[src/rtl/nibble_mayor_ctrl_if.sv]
// ----------------------------------------------------------------------------
// nibble_mayor_ctrl_if
// Bundles the request/result signals of the serial magnitude comparator.
//
// Parameter
//   WIDTH        operand width in bits (2..16)
//
// Signals
//   nm_start     request to start one comparison (requester -> comparator)
//   nm_a, nm_b   operands, sampled when a start is accepted
//   nm_busy      high while bits are being compared
//   nm_done      one-cycle pulse marking a valid result
//   nm_selector  1 = nm_b greater, 0 = nm_a greater or equal operands
//   nm_distintos 1 = operands differ
//   nm_mayor     greater operand (common value when equal)
//   nm_ciclos    bit positions compared in the last operation
//
// Modports
//   master       requester side (drives start and operands)
//   slave        comparator side (drives status and results)
// ----------------------------------------------------------------------------
interface nibble_mayor_ctrl_if #(
    parameter int WIDTH = 4
);
    logic             nm_start;
    logic [WIDTH-1:0] nm_a;
    logic [WIDTH-1:0] nm_b;
    logic             nm_busy;
    logic             nm_done;
    logic             nm_selector;
    logic             nm_distintos;
    logic [WIDTH-1:0] nm_mayor;
    logic [4:0]       nm_ciclos;

    modport master (
        output nm_start,
        output nm_a,
        output nm_b,
        input  nm_busy,
        input  nm_done,
        input  nm_selector,
        input  nm_distintos,
        input  nm_mayor,
        input  nm_ciclos
    );

    modport slave (
        input  nm_start,
        input  nm_a,
        input  nm_b,
        output nm_busy,
        output nm_done,
        output nm_selector,
        output nm_distintos,
        output nm_mayor,
        output nm_ciclos
    );
endinterface

[src/rtl/nibble_mayor_ctrl.sv]
// ----------------------------------------------------------------------------
// nibble_mayor_ctrl
// Serial magnitude comparator: compares two WIDTH-bit operands one bit per
// cycle, MSB first, and reports which one is greater, whether they differ,
// the greater value and how many bit positions were examined.
//
// Ports
//   CLK          single clock, rising edge
//   RESET        synchronous, active-high reset (wins over nm_start)
//   nm           nibble_mayor_ctrl_if.slave: start/operands in,
//                busy/done/selector/distintos/mayor/ciclos out
//
// Build option
//   NIBBLE_MAYOR_EARLY_EXIT_EN  when defined, a comparison ends right after
//                               the first differing bit; otherwise every
//                               comparison walks all WIDTH bits. Results are
//                               the same either way; only timing and
//                               nm_ciclos differ.
// ----------------------------------------------------------------------------
module nibble_mayor_ctrl #(
    parameter int WIDTH = 4
) (
    input logic                CLK,
    input logic                RESET,
    nibble_mayor_ctrl_if.slave nm
);

    localparam int IDX_W = (WIDTH > 1) ? $clog2(WIDTH) : 1;
    localparam logic [IDX_W-1:0] IDX_TOP = IDX_W'(WIDTH - 1);

    typedef enum logic [1:0] {
        IDLE = 2'd0,
        CMP  = 2'd1,
        DONE = 2'd2
    } state_t;

    state_t           state_reg, state_next;
    logic [WIDTH-1:0] a_reg, a_next;
    logic [WIDTH-1:0] b_reg, b_next;
    logic [IDX_W-1:0] idx_reg, idx_next;
    logic             decided_reg, decided_next;
    logic             sel_reg, sel_next;
    logic [4:0]       ciclos_reg, ciclos_next;
    logic             sel_out_reg, sel_out_next;
    logic             dist_out_reg, dist_out_next;
    logic [WIDTH-1:0] mayor_out_reg, mayor_out_next;

    // Per-bit difference of the latched operands; the FSM looks at one
    // position of this vector per cycle.
    logic [WIDTH-1:0] diff_vec;

    genvar gi;
    generate
        for (gi = 0; gi < WIDTH; gi++) begin : g_diff
            assign diff_vec[gi] = a_reg[gi] ^ b_reg[gi];
        end
    endgenerate

    logic bit_differs;
    logic bit_b;
    logic finish_cmp;

    assign bit_differs = diff_vec[idx_reg];
    assign bit_b       = b_reg[idx_reg];

    always_comb begin
        state_next     = state_reg;
        a_next         = a_reg;
        b_next         = b_reg;
        idx_next       = idx_reg;
        decided_next   = decided_reg;
        sel_next       = sel_reg;
        ciclos_next    = ciclos_reg;
        sel_out_next   = sel_out_reg;
        dist_out_next  = dist_out_reg;
        mayor_out_next = mayor_out_reg;
        finish_cmp     = 1'b0;

        case (state_reg)
            IDLE: begin
                if (nm.nm_start) begin
                    a_next       = nm.nm_a;
                    b_next       = nm.nm_b;
                    idx_next     = IDX_TOP;
                    decided_next = 1'b0;
                    sel_next     = 1'b0;
                    ciclos_next  = 5'd0;
                    state_next   = CMP;
                end
            end

            CMP: begin
                ciclos_next = ciclos_reg + 5'd1;
                // Only the first differing bit decides; a set decided flag
                // locks the selector for the rest of the walk.
                if (!decided_reg && bit_differs) begin
                    decided_next = 1'b1;
                    sel_next     = bit_b;
                end
`ifdef NIBBLE_MAYOR_EARLY_EXIT_EN
                finish_cmp = (idx_reg == '0) || (!decided_reg && bit_differs);
`else
                finish_cmp = (idx_reg == '0);
`endif
                if (finish_cmp) begin
                    // Results are captured from this cycle's decision so the
                    // deciding bit is included even when it is the last one.
                    state_next     = DONE;
                    sel_out_next   = sel_next;
                    dist_out_next  = decided_next;
                    mayor_out_next = sel_next ? b_reg : a_reg;
                end else begin
                    idx_next = idx_reg - 1'b1;
                end
            end

            DONE: begin
                state_next = IDLE;
            end

            default: begin
                state_next = IDLE;
            end
        endcase
    end

    always_ff @(posedge CLK) begin
        if (RESET) begin
            state_reg     <= IDLE;
            a_reg         <= '0;
            b_reg         <= '0;
            idx_reg       <= IDX_TOP;
            decided_reg   <= 1'b0;
            sel_reg       <= 1'b0;
            ciclos_reg    <= 5'd0;
            sel_out_reg   <= 1'b0;
            dist_out_reg  <= 1'b0;
            mayor_out_reg <= '0;
        end else begin
            state_reg     <= state_next;
            a_reg         <= a_next;
            b_reg         <= b_next;
            idx_reg       <= idx_next;
            decided_reg   <= decided_next;
            sel_reg       <= sel_next;
            ciclos_reg    <= ciclos_next;
            sel_out_reg   <= sel_out_next;
            dist_out_reg  <= dist_out_next;
            mayor_out_reg <= mayor_out_next;
        end
    end

    assign nm.nm_busy      = (state_reg == CMP);
    assign nm.nm_done      = (state_reg == DONE);
    assign nm.nm_selector  = sel_out_reg;
    assign nm.nm_distintos = dist_out_reg;
    assign nm.nm_mayor     = mayor_out_reg;
    assign nm.nm_ciclos    = ciclos_reg;

endmodule

[src/flat_wrapper.sv]
// flat-port wrapper written by rule: the top's interface ports become plain ports
module nibble_mayor_ctrl_flat 
#(
    parameter int WIDTH = 4
)
  (CLK, RESET, nm_nm_start, nm_nm_a, nm_nm_b, nm_nm_busy, nm_nm_done, nm_nm_selector, nm_nm_distintos, nm_nm_mayor, nm_nm_ciclos);
  nibble_mayor_ctrl_if #(.WIDTH(WIDTH)) nm_i ();
  input logic CLK;
  input logic RESET;
  input wire logic [$bits(nm_i.nm_start)-1:0] nm_nm_start;
  input wire logic [$bits(nm_i.nm_a)-1:0] nm_nm_a;
  input wire logic [$bits(nm_i.nm_b)-1:0] nm_nm_b;
  output wire logic [$bits(nm_i.nm_busy)-1:0] nm_nm_busy;
  output wire logic [$bits(nm_i.nm_done)-1:0] nm_nm_done;
  output wire logic [$bits(nm_i.nm_selector)-1:0] nm_nm_selector;
  output wire logic [$bits(nm_i.nm_distintos)-1:0] nm_nm_distintos;
  output wire logic [$bits(nm_i.nm_mayor)-1:0] nm_nm_mayor;
  output wire logic [$bits(nm_i.nm_ciclos)-1:0] nm_nm_ciclos;
  assign nm_i.nm_start = nm_nm_start;
  assign nm_i.nm_a = nm_nm_a;
  assign nm_i.nm_b = nm_nm_b;
  assign nm_nm_busy = nm_i.nm_busy;
  assign nm_nm_done = nm_i.nm_done;
  assign nm_nm_selector = nm_i.nm_selector;
  assign nm_nm_distintos = nm_i.nm_distintos;
  assign nm_nm_mayor = nm_i.nm_mayor;
  assign nm_nm_ciclos = nm_i.nm_ciclos;
  nibble_mayor_ctrl #(.WIDTH(WIDTH)) u_core (.CLK(CLK), .RESET(RESET), .nm(nm_i));
endmodule
[config.mk]
export PLATFORM = asap7
export DESIGN_NAME = nibble_mayor_ctrl_flat
export DESIGN_NICKNAME = d
export VERILOG_FILES = /design/src/rtl/nibble_mayor_ctrl_if.sv /design/src/rtl/nibble_mayor_ctrl.sv /design/src/flat_wrapper.sv
export SDC_FILE = /design/constraint.sdc
export NUM_CORES = 1
export LEC_CHECK = 0
export ABC_AREA = 0
export BUFFER_PORTS_ARGS = -buffer_cell BUFx4_ASAP7_75t_R
export CORE_UTILIZATION = 60
export CORNER = TC
export CTS_BUF_LIST = BUFx4_ASAP7_75t_R
export CTS_CLUSTER_DIAMETER = 40
export DETAILED_ROUTE_END_ITERATION = 12
export PLACE_DENSITY = 0.83
export REMOVE_ABC_BUFFERS = 1
export SYNTH_ARGS = -nofsm -noshare
export SYNTH_HDL_FRONTEND = slang
export SYNTH_SLANG_ARGS = --single-unit
[constraint.sdc]
# times in ps, capacitances in fF
create_clock -name CLK -period 430 [get_ports CLK]
set_input_delay 43 -clock CLK [delete_from_list [all_inputs] [get_ports CLK]]
set_output_delay 43 -clock CLK [all_outputs]
set_load 1 [all_outputs]
==> impl_metrics.toml, run 1 <==
[sta]
hold_viol_final = 0
fin_setup_tns_ps = 0
period_share_pct = 68.45
fmax_mhz = 3397
relSlewSlack_pct = 58.42
finClkSkew_ps = 4.905
setup_viol = 0
slew_viol_final = 0
worst_pin_slew_ps = 133.1
fin_crit_ps = 294.3
rsz0062_at_grt = "no"

[global_route]
grt_pass1_wl_um = 526
grt_pass1_vias = 1240
overflow = 0
grtUsageTotal_pct = 6.713
grt-busiest-layer = "M2"
grt_use_m4_pct = 2.733
m3_usage_pct = 12.41
grtUsagem2_pct = 15.83
grt_max_degree = 22

[clock_network]
clk_pin_slew_ps = 28
cts_tree = "done"
max-clock-path-buffers = 2
worstSkewPairLatency_ps = 55
cts_resized = 0
cts-root-buf = "BUFx4"
clkSinkCount = 25
postCtsSetupRepairBufs = 0
numCtsBuffers = 3
htree_levels = 1
ctsHoldBuffers = 0

[synthesis]
synth_area_per_cell_um2 = 0.1253
syn_area_um2 = 19.67
synth-seq-cells = 25
synth.area.top_cells = "DFFHQNx1 37%, OA211x2 9.5%, NAND2x1 7.6%"
yosysUniqueCellTypes = 23
synth_top_area_share_pct = 37.06
yosysTopAreaCell = "DFFHQNx1"
yosys_warnings = 1
synthCells = 157
yosysSeqAreaShare_pct = 37.06

[finish]
num-fill-cells = 175
largest_register_ffs = 5
nets = 190
design_area_um2 = 23.05
area_growth_pct = 17.20
regArea_um2 = 7.290
diodes = 0
drive_above_1_share_pct = 35.96
multi_input_area_um2 = 10.73

[pwr]
p_per_area_nw_per_um2 = 6145
ir_worst_vdd_uv = 5019
power_leakage_nw = 21.08

[detailed_routing]
drt_drc_violations_left = 0
drt.antenna.violating_nets = 0
wl_um = 312
via_per_inst = 6.257
first_pass_iters = 2
drt-initial-drc-count = 56
vias = 1364
drt-wirelength-per-cell_um = 1.431

[place]
dp_hpwl_um = 241.7
io_buffers = 23
dpl_cell_area_um2 = 22.69
routabilityCongestion = 0.4836

[setup_path]
cp_common_cell = "INVx1"
worstPathCellList = "INVx1, NAND2x1, INVx1, BUFx4"
critPathMaxFanout = 6
cp_slowest_cell = "DFFHQNx1"
max_stage_delay_ps = 74
crit_arrival_ps = 251
cp.required_ps = 387
path_class = "register to output port"
startpoint_type = "register"
end_kind = "output port"

[floorplan]
die_width_um = 7.725
core.rowCount = 20
io_pins = 24
die_height_um = 7.725
dieArea_um2 = 59.68
initial_utilization_pct = 64.24
fp.coreArea_um2 = 30.62

[flow_run]
maxCapViolCount = 0

[outcome]
status = "complete, no violations"

[worst_hold_path]
min_path_type = "primary input to register"
==> critical path: cells and delay by family (launching register included) <==
family | cells | cell delay, ps
buf+inv | 3 | 89
flops | 1 | 74
simple gates | 1 | 34
==> worst paths after layout <==
kind	from	end	slack (ps)	depth (start not counted)
max	u_core.state_reg[0]	nm_nm_busy	136	4
min	RESET	u_core.nm.nm_ciclos[1]	21	2
max reg2reg	u_core.idx_reg[1]	u_core.nm.nm_mayor[1]	137	6
min reg2reg	u_core.nm.nm_distintos	u_core.nm.nm_distintos	59	1
==> cells in the final DEF, fill, tap and decap left out, types with 3 or more instances in the layout <==
master,count
AND2x2,3
AND3x1,4
AO21x1,8
AO221x2,4
AOI21x1,5
BUFx4,26
DFFHQNx1,25
INVx1,23
NAND2x1,17
NOR2x1,12
OA211x2,16
OA21x2,5
OR3x1,13
XNOR2x1,4
==> layout make-up <==
| type | instances | area share, % |
|---|---|---|
| timing repair buffer | 24 | 10.56 |
| clock buffer | 3 | 1.328 |
| clock inverter | 1 | 0.2530 |
| tap | 40 | 5.060 |
| sequential | 25 | 31.63 |
| multi-input combinational | 101 | 46.55 |
| inverter | 24 | 4.617 |
==> Yosys cell counts <==
cell and count:
AOI21x1 5, OA21x2 5, INVx2 1, NOR2x1 12, AO221x2 4, AO21x1 8
OA211x2 16, XNOR2x1 4, INVx1 23, BUFx2 6, AND4x2 2, NAND2x1 17
AOI211x1 2, BUFx6f 1, OR2x2 1, OR3x1 13, OA31x2 1, AND2x4 2
NOR2x2 1, OAI21x1 1, DFFHQNx1 25, AND2x2 3, AND3x1 4
==> metrics by stage <==
step,utilization [%],worst slack [ps],power (W),hold WS (ps),std cells
final,75.29,135.7,0.0001416,20.82,218
after global routing,75.29,123.8,0.0001455,22.01,218
after CTS,75.29,136.7,0.0001422,21.58,218
after detailed placement,74.10,138.6,0.0001112,58.85,214
after global placement,74.10,145.0,0.0001107,58.44,214
after floorplan,-,142.5,0.0001038,37.71,150
==> kinds of logic after synthesis <==
logic type                after synthesis  synth area share (%)
and+or+nand+nor                        55                 25.65
buffers and inverters                  31                 8.377
AOI/OAI and AO/OA                      42                 25.35
DFF                                    25                 37.06
xor gates and xnor gates                4                 3.558
==> where the power goes <==
group	internal (W)	switching, W	total [W]	leakage, nW
Clock	0.0000133	0.0000200	0.0000334	0.409
Sequential	0.0000725	0.00000491	0.0000774	5.55
Combinational	0.0000153	0.0000155	0.0000308	15.1
==> layer usage <==
layer  wire length (µm)  part of all wire [%]  vias up
M5                   13                   4.2        0
M4                   27                   8.7       18
M7                    0                     0        -
M3                  148                    47       64
M6                    0                     0        0
M1                    -                     -      565
M2                  122                    39      717
(Power assumes the default switching activity.)
==> run 2, diff against run 1 <==
--- a/config.mk
+++ b/config.mk
@@ -7,12 +7,12 @@
 export LEC_CHECK = 0
 export ABC_AREA = 0
 export BUFFER_PORTS_ARGS = -buffer_cell BUFx4_ASAP7_75t_R
-export CORE_UTILIZATION = 60
+export CORE_UTILIZATION = 58
 export CORNER = TC
 export CTS_BUF_LIST = BUFx4_ASAP7_75t_R
 export CTS_CLUSTER_DIAMETER = 40
 export DETAILED_ROUTE_END_ITERATION = 12
-export PLACE_DENSITY = 0.83
+export PLACE_DENSITY = 0.8
 export REMOVE_ABC_BUFFERS = 1
 export SYNTH_ARGS = -nofsm -noshare
 export SYNTH_HDL_FRONTEND = slang
==> constraint.sdc (replaced) <==
# times in ps, capacitances in fF
create_clock -name CLK -period 293 [get_ports CLK]
set_input_delay 29.3 -clock CLK [delete_from_list [all_inputs] [get_ports CLK]]
set_output_delay 29.3 -clock CLK [all_outputs]
set_load 1 [all_outputs]
==> run 2 against run 1 <==
  * Via count is 0.81% higher
  * Final cell count grew 1.8%
  * Critical path type is now register to register
  * Largest power group unchanged
  * Design area rose by 1.2%
  * Largest cell class unchanged
  * First-iteration DRC count down 41%
  * Highest routed layer unchanged
  * Clock skew shrank 2.4 ps
==> impl_metrics.toml, run 2 (same netlist as run 1, synthesis figures left out) <==
[outcome]
status = "complete, no violations"

[setup_path]
cp_slowest_cell = "DFFHQNx1"
max_stage_delay_ps = 79
end_kind = "register"
path_class = "register to register"
cp.required_ps = 335
startpoint_type = "register"
cp_common_cell = "OA211x2"
crit_arrival_ps = 313
worstPathCellList = "INVx2, OA211x2, NOR2x1, AND4x2, OA211x2, AO221x2"
reg2reg_depth = 6
critPathMaxFanout = 7

[clock_network]
numCtsBuffers = 3
clkSinkCount = 25
cts-root-buf = "BUFx4"
clk_pin_slew_ps = 25
worstSkewPairLatency_ps = 53
ctsHoldBuffers = 0
cts_resized = 0
postCtsSetupRepairBufs = 0
htree_levels = 1
max-clock-path-buffers = 2
cts_tree = "done"

[detailed_routing]
first_pass_iters = 4
drt-wirelength-per-cell_um = 1.459
vias = 1375
drt_drc_violations_left = 0
wl_um = 324
drt.antenna.violating_nets = 0
drt-initial-drc-count = 33
via_per_inst = 6.194

[pwr]
p_per_area_nw_per_um2 = 9149
internal_power_w = 0.0001541
p_switching_w = 0.00005929
power_frac_comb_pct = 22.2
p_total_w = 0.0002134
seq_power_share_pct = 52.9
switching_share_pct = 27.78
pwr-share-clk_pct = 24.9
ir_worst_vdd_uv = 5946
power_leakage_nw = 21.47

[worst_hold_path]
holdPathStages = 2
min_path_type = "primary input to register"

[finish]
num-fill-cells = 187
nets = 192
area_growth_pct = 18.61
regArea_um2 = 7.290
multi_input_area_um2 = 10.73
diodes = 0
design_area_um2 = 23.33
drive_above_1_share_pct = 36.67
layout_common_cells = "27 x BUFx4, 25 x DFFHQNx1, 23 x INVx1, 17 x NAND2x1, 16 x OA211x2"
largest_register_ffs = 5
final_common_cell = "BUFx4"

[sta]
finClkSkew_ps = 2.499
fmax_mhz = 3692
rsz0062_at_grt = "no"
slew_viol_final = 0
period_share_pct = 92.43
setup_viol = 0
hold_viol_final = 0
fin_setup_tns_ps = 0
worst_pin_slew_ps = 85.51
relSlewSlack_pct = 73.28
fin_crit_ps = 270.8

[global_route]
grtUsageTotal_pct = 7.131
grt_pass1_vias = 1342
grt_max_degree = 22
grt_pass1_wl_um = 572
overflow = 0

[floorplan]
io_pins = 24
initial_utilization_pct = 60.03
fp.coreArea_um2 = 32.76
core.rowCount = 21
die_height_um = 7.823
dieArea_um2 = 61.20
die_width_um = 7.823

[place]
routabilityCongestion = 0.4989
dpl_cell_area_um2 = 22.92
io_buffers = 23
dp_hpwl_um = 252.7

[flow_run]
maxCapViolCount = 0
run 2: cell types whose count changed in the layout (fill, tap and decap cells not counted):
| cell | change |
|---|---|
| BUFx3 | +2 |
| BUFx4 | +1 |
| INVx2 | -1 |
run 2: metrics by stage:
stage	util [%]	std cells	setup WS, ps	hold slack (ps)
2_1_floorplan	-	150	5.499	24.01
3_3_place_gp	69.96	218	27.69	58.36
3_5_place_dp	69.96	218	21.87	58.92
4_1_cts	71.21	222	22.85	9.969
5_1_grt	71.21	222	13.31	9.597
6_report	71.21	222	22.17	10.11
run 2: area by class of cell:
| class | count | area share, % |
|---|---|---|
| Tap cell | 42 | 5.250 |
| Multi-Input combinational cell | 101 | 46.00 |
| Clock buffer | 4 | 1.750 |
| Inverter | 24 | 4.563 |
| Sequential cell | 25 | 31.25 |
| Timing Repair Buffer | 26 | 11.19 |
run 2: critical path: cells and delay by family, from the launching register on:
family | cells | cell delay [ps]
flip-flops | 1 | 79
AO/OA/AOI/OAI | 3 | 98
buffers and inverters | 1 | 24
AND/OR/NAND/NOR | 2 | 58
run 2: power by group through the flow:
stage                     Sequential [W]  Clock (W)  Combinational [W]
after floorplan                 0.000117          0          0.0000352
after global placement          0.000117          0          0.0000464
after detailed placement        0.000117          0          0.0000471
after CTS                       0.000113  0.0000540          0.0000473
after global routing            0.000113  0.0000565          0.0000495
final                           0.000113  0.0000532          0.0000473
run 2: metal layers:
metal	vias to the layer above	part of all wire [%]	GRT usage, %	wire [µm]
M4	17	8.6	2.014	28
M6	0	0	0	0
M5	0	3.7	2.450	12
M2	726	38	16.09	124
M3	65	49	14.35	159
M1	567	-	-	-
M7	-	0	0	0
run 2: path summary, 6_finish.rpt:
| kind | startpoint | end | slack (ps) |
|---|---|---|---|
| worst max-delay path | u_core.idx_reg[0] | u_core.nm.nm_mayor[3] | 22 |
| worst min-delay path | RESET | u_core.nm.nm_ciclos[1] | 10 |
| worst max register to register | u_core.idx_reg[0] | u_core.nm.nm_mayor[3] | 22 |
| worst min register to register | u_core.nm.nm_distintos | u_core.nm.nm_distintos | 58 |
==> run 3, diff against run 2 <==
--- a/config.mk
+++ b/config.mk
@@ -12,7 +12,8 @@
 export CTS_BUF_LIST = BUFx4_ASAP7_75t_R
 export CTS_CLUSTER_DIAMETER = 40
 export DETAILED_ROUTE_END_ITERATION = 12
-export PLACE_DENSITY = 0.8
+export GPL_TIMING_DRIVEN = 0
+export PLACE_DENSITY_LB_ADDON = 0.2
 export REMOVE_ABC_BUFFERS = 1
 export SYNTH_ARGS = -nofsm -noshare
 export SYNTH_HDL_FRONTEND = slang
==> run 3 against run 2 <==
  * Design area down 1.0%
  * Register-to-register slack worse by 6 ps
  * Worst hold slack got worse by 1.8 ps
  * Sequential share of layout area is 0.38 points higher
  * Critical path depth fell by 2
  * Core utilization is 0.71 points lower
  * Critical endpoint is now nm_nm_busy
  * Final cell count shrank 1.4%
==> impl_metrics.toml, run 3 (same netlist as run 1, synthesis figures left out) <==
[setup_path]
path_class = "register to output port"
cp.required_ps = 264
startpoint_type = "register"
cp_common_cell = "INVx1"
r2r-end = "u_core.idx_reg[0]"
max_stage_delay_ps = 74
cp_slowest_cell = "DFFHQNx1"
reg2reg_depth = 5
end_kind = "output port"
worstPathCellList = "INVx1, NAND2x1, INVx1, BUFx4"
critPathMaxFanout = 6
crit_arrival_ps = 250
r2r_slack_ps = 17
r2r_start = "u_core.state_reg[1]"

[finish]
regArea_um2 = 7.305
diodes = 0
area_growth_pct = 17.42
utilization_pct = 70.49
drive_above_1_share_pct = 36.72
nets = 189
layout_common_cells = "27 x BUFx4, 24 x DFFHQNx1, 23 x INVx1, 17 x NAND2x1, 16 x OA211x2"
largest_register_ffs = 5
multi_input_area_um2 = 10.75
final_common_cell = "BUFx4"
design_area_um2 = 23.09
num-fill-cells = 191

[floorplan]
core.rowCount = 21
initial_utilization_pct = 60.03
die_height_um = 7.823
dieArea_um2 = 61.20
die_width_um = 7.823
fp.coreArea_um2 = 32.76
io_pins = 24

[pwr]
ir_worst_vdd_uv = 5935
p_per_area_nw_per_um2 = 9215
power_leakage_nw = 21.12
p_total_w = 0.0002128

[global_route]
overflow = 0
grt_pass1_wl_um = 520
grtUsageTotal_pct = 6.570
grt_max_degree = 22
grt_pass1_vias = 1238

[worst_hold_path]
worstHoldStart = "RESET"
holdPathEnd = "u_core.nm.nm_ciclos[1]"
holdPathStages = 2
min_path_type = "primary input to register"

[outcome]
status = "complete, no violations"

[place]
dpl_cell_area_um2 = 22.66
dp_hpwl_um = 237
routabilityCongestion = 0.4798
io_buffers = 23

[sta]
finClkSkew_ps = 3.356
fin_crit_ps = 279.0
slew_viol_final = 0
fmax_mhz = 3584
worst_pin_slew_ps = 88.49
setup_viol = 0
period_share_pct = 95.22
rsz0062_at_grt = "no"
relSlewSlack_pct = 72.35
hold_viol_final = 0

[clock_network]
ctsHoldBuffers = 0
max-clock-path-buffers = 2
numCtsBuffers = 3
htree_levels = 1
cts_tree = "done"
clkSinkCount = 25
worstSkewPairLatency_ps = 54
clk_pin_slew_ps = 27
cts-root-buf = "BUFx4"

[detailed_routing]
highest_layer = "M5"
wl_m3_um = 146
vias = 1390
wl_um = 311
drt-initial-drc-count = 59
first_pass_iters = 2
drt-wirelength-per-cell_um = 1.420
m4_length_um = 32
via_per_inst = 6.347
drt_drc_violations_left = 0
wl_m2_um = 118
drt.antenna.violating_nets = 0

[flow_run]
maxCapViolCount = 0
## run 3: area by class of cell
type / instances / share of cell area (%)
multi-input combinational: 101 / 46.53
sequential: 25 / 31.63
timing repair buffer: 23 / 10.16
tap: 42 / 5.303
inverter: 24 / 4.609
clock buffer: 4 / 1.768
## run 3: worst max path at each step
stage	from	endpoint	slack [ps]	cells after the start
6_report	u_core.state_reg[0]	nm_nm_busy	14	4
5_1_grt	u_core.state_reg[0]	nm_nm_busy	4	4
4_1_cts	u_core.state_reg[0]	nm_nm_busy	16	4
3_5_place_dp	u_core.state_reg[0]	u_core.idx_reg[0]	-14	5
3_3_place_gp	u_core.state_reg[1]	u_core.idx_reg[0]	-13	5
2_1_floorplan	u_core.state_reg[0]	u_core.idx_reg[0]	5	5
## run 3: through the flow
stage,std cells,hold slack (ps),setup TNS (ps),setup slack [ps]
CTS,219,9.934,0,15.93
global route,219,9.937,0,3.744
finish,219,8.303,0,14.00
detailed placement,215,58.70,-16.29,-13.89
global placement,215,58.47,-13.04,-13.04
floorplan,150,24.01,0,5.499
## run 3: layer usage
layer | up-vias | track usage (%)
M3 | 80 | 13.22
M7 | - | 0
M2 | 729 | 14.63
M4 | 16 | 2.292
M1 | 565 | -
M6 | 0 | 0
M5 | 0 | 2.017
## run 3: what timing repair did
item | CTS | global route
setup buffers | 0 | 0
gates resized for setup | 2 | 0
setup endpoints to repair | 5 | 0
## run 3: where the power goes
group	total, W	switching, W	internal [W]
logic	0.0000450	0.0000228	0.0000222
clock network	0.0000540	0.0000293	0.0000247
registers	0.000114	0.00000732	0.000106
total	0.000213	0.0000594	0.000153
## run 3: critical path: cells and delay by family, from the launching register on
kind / cells / cell delay, ps
buffers and inverters: 3 / 88
DFF: 1 / 74
and+or+nand+nor: 1 / 33
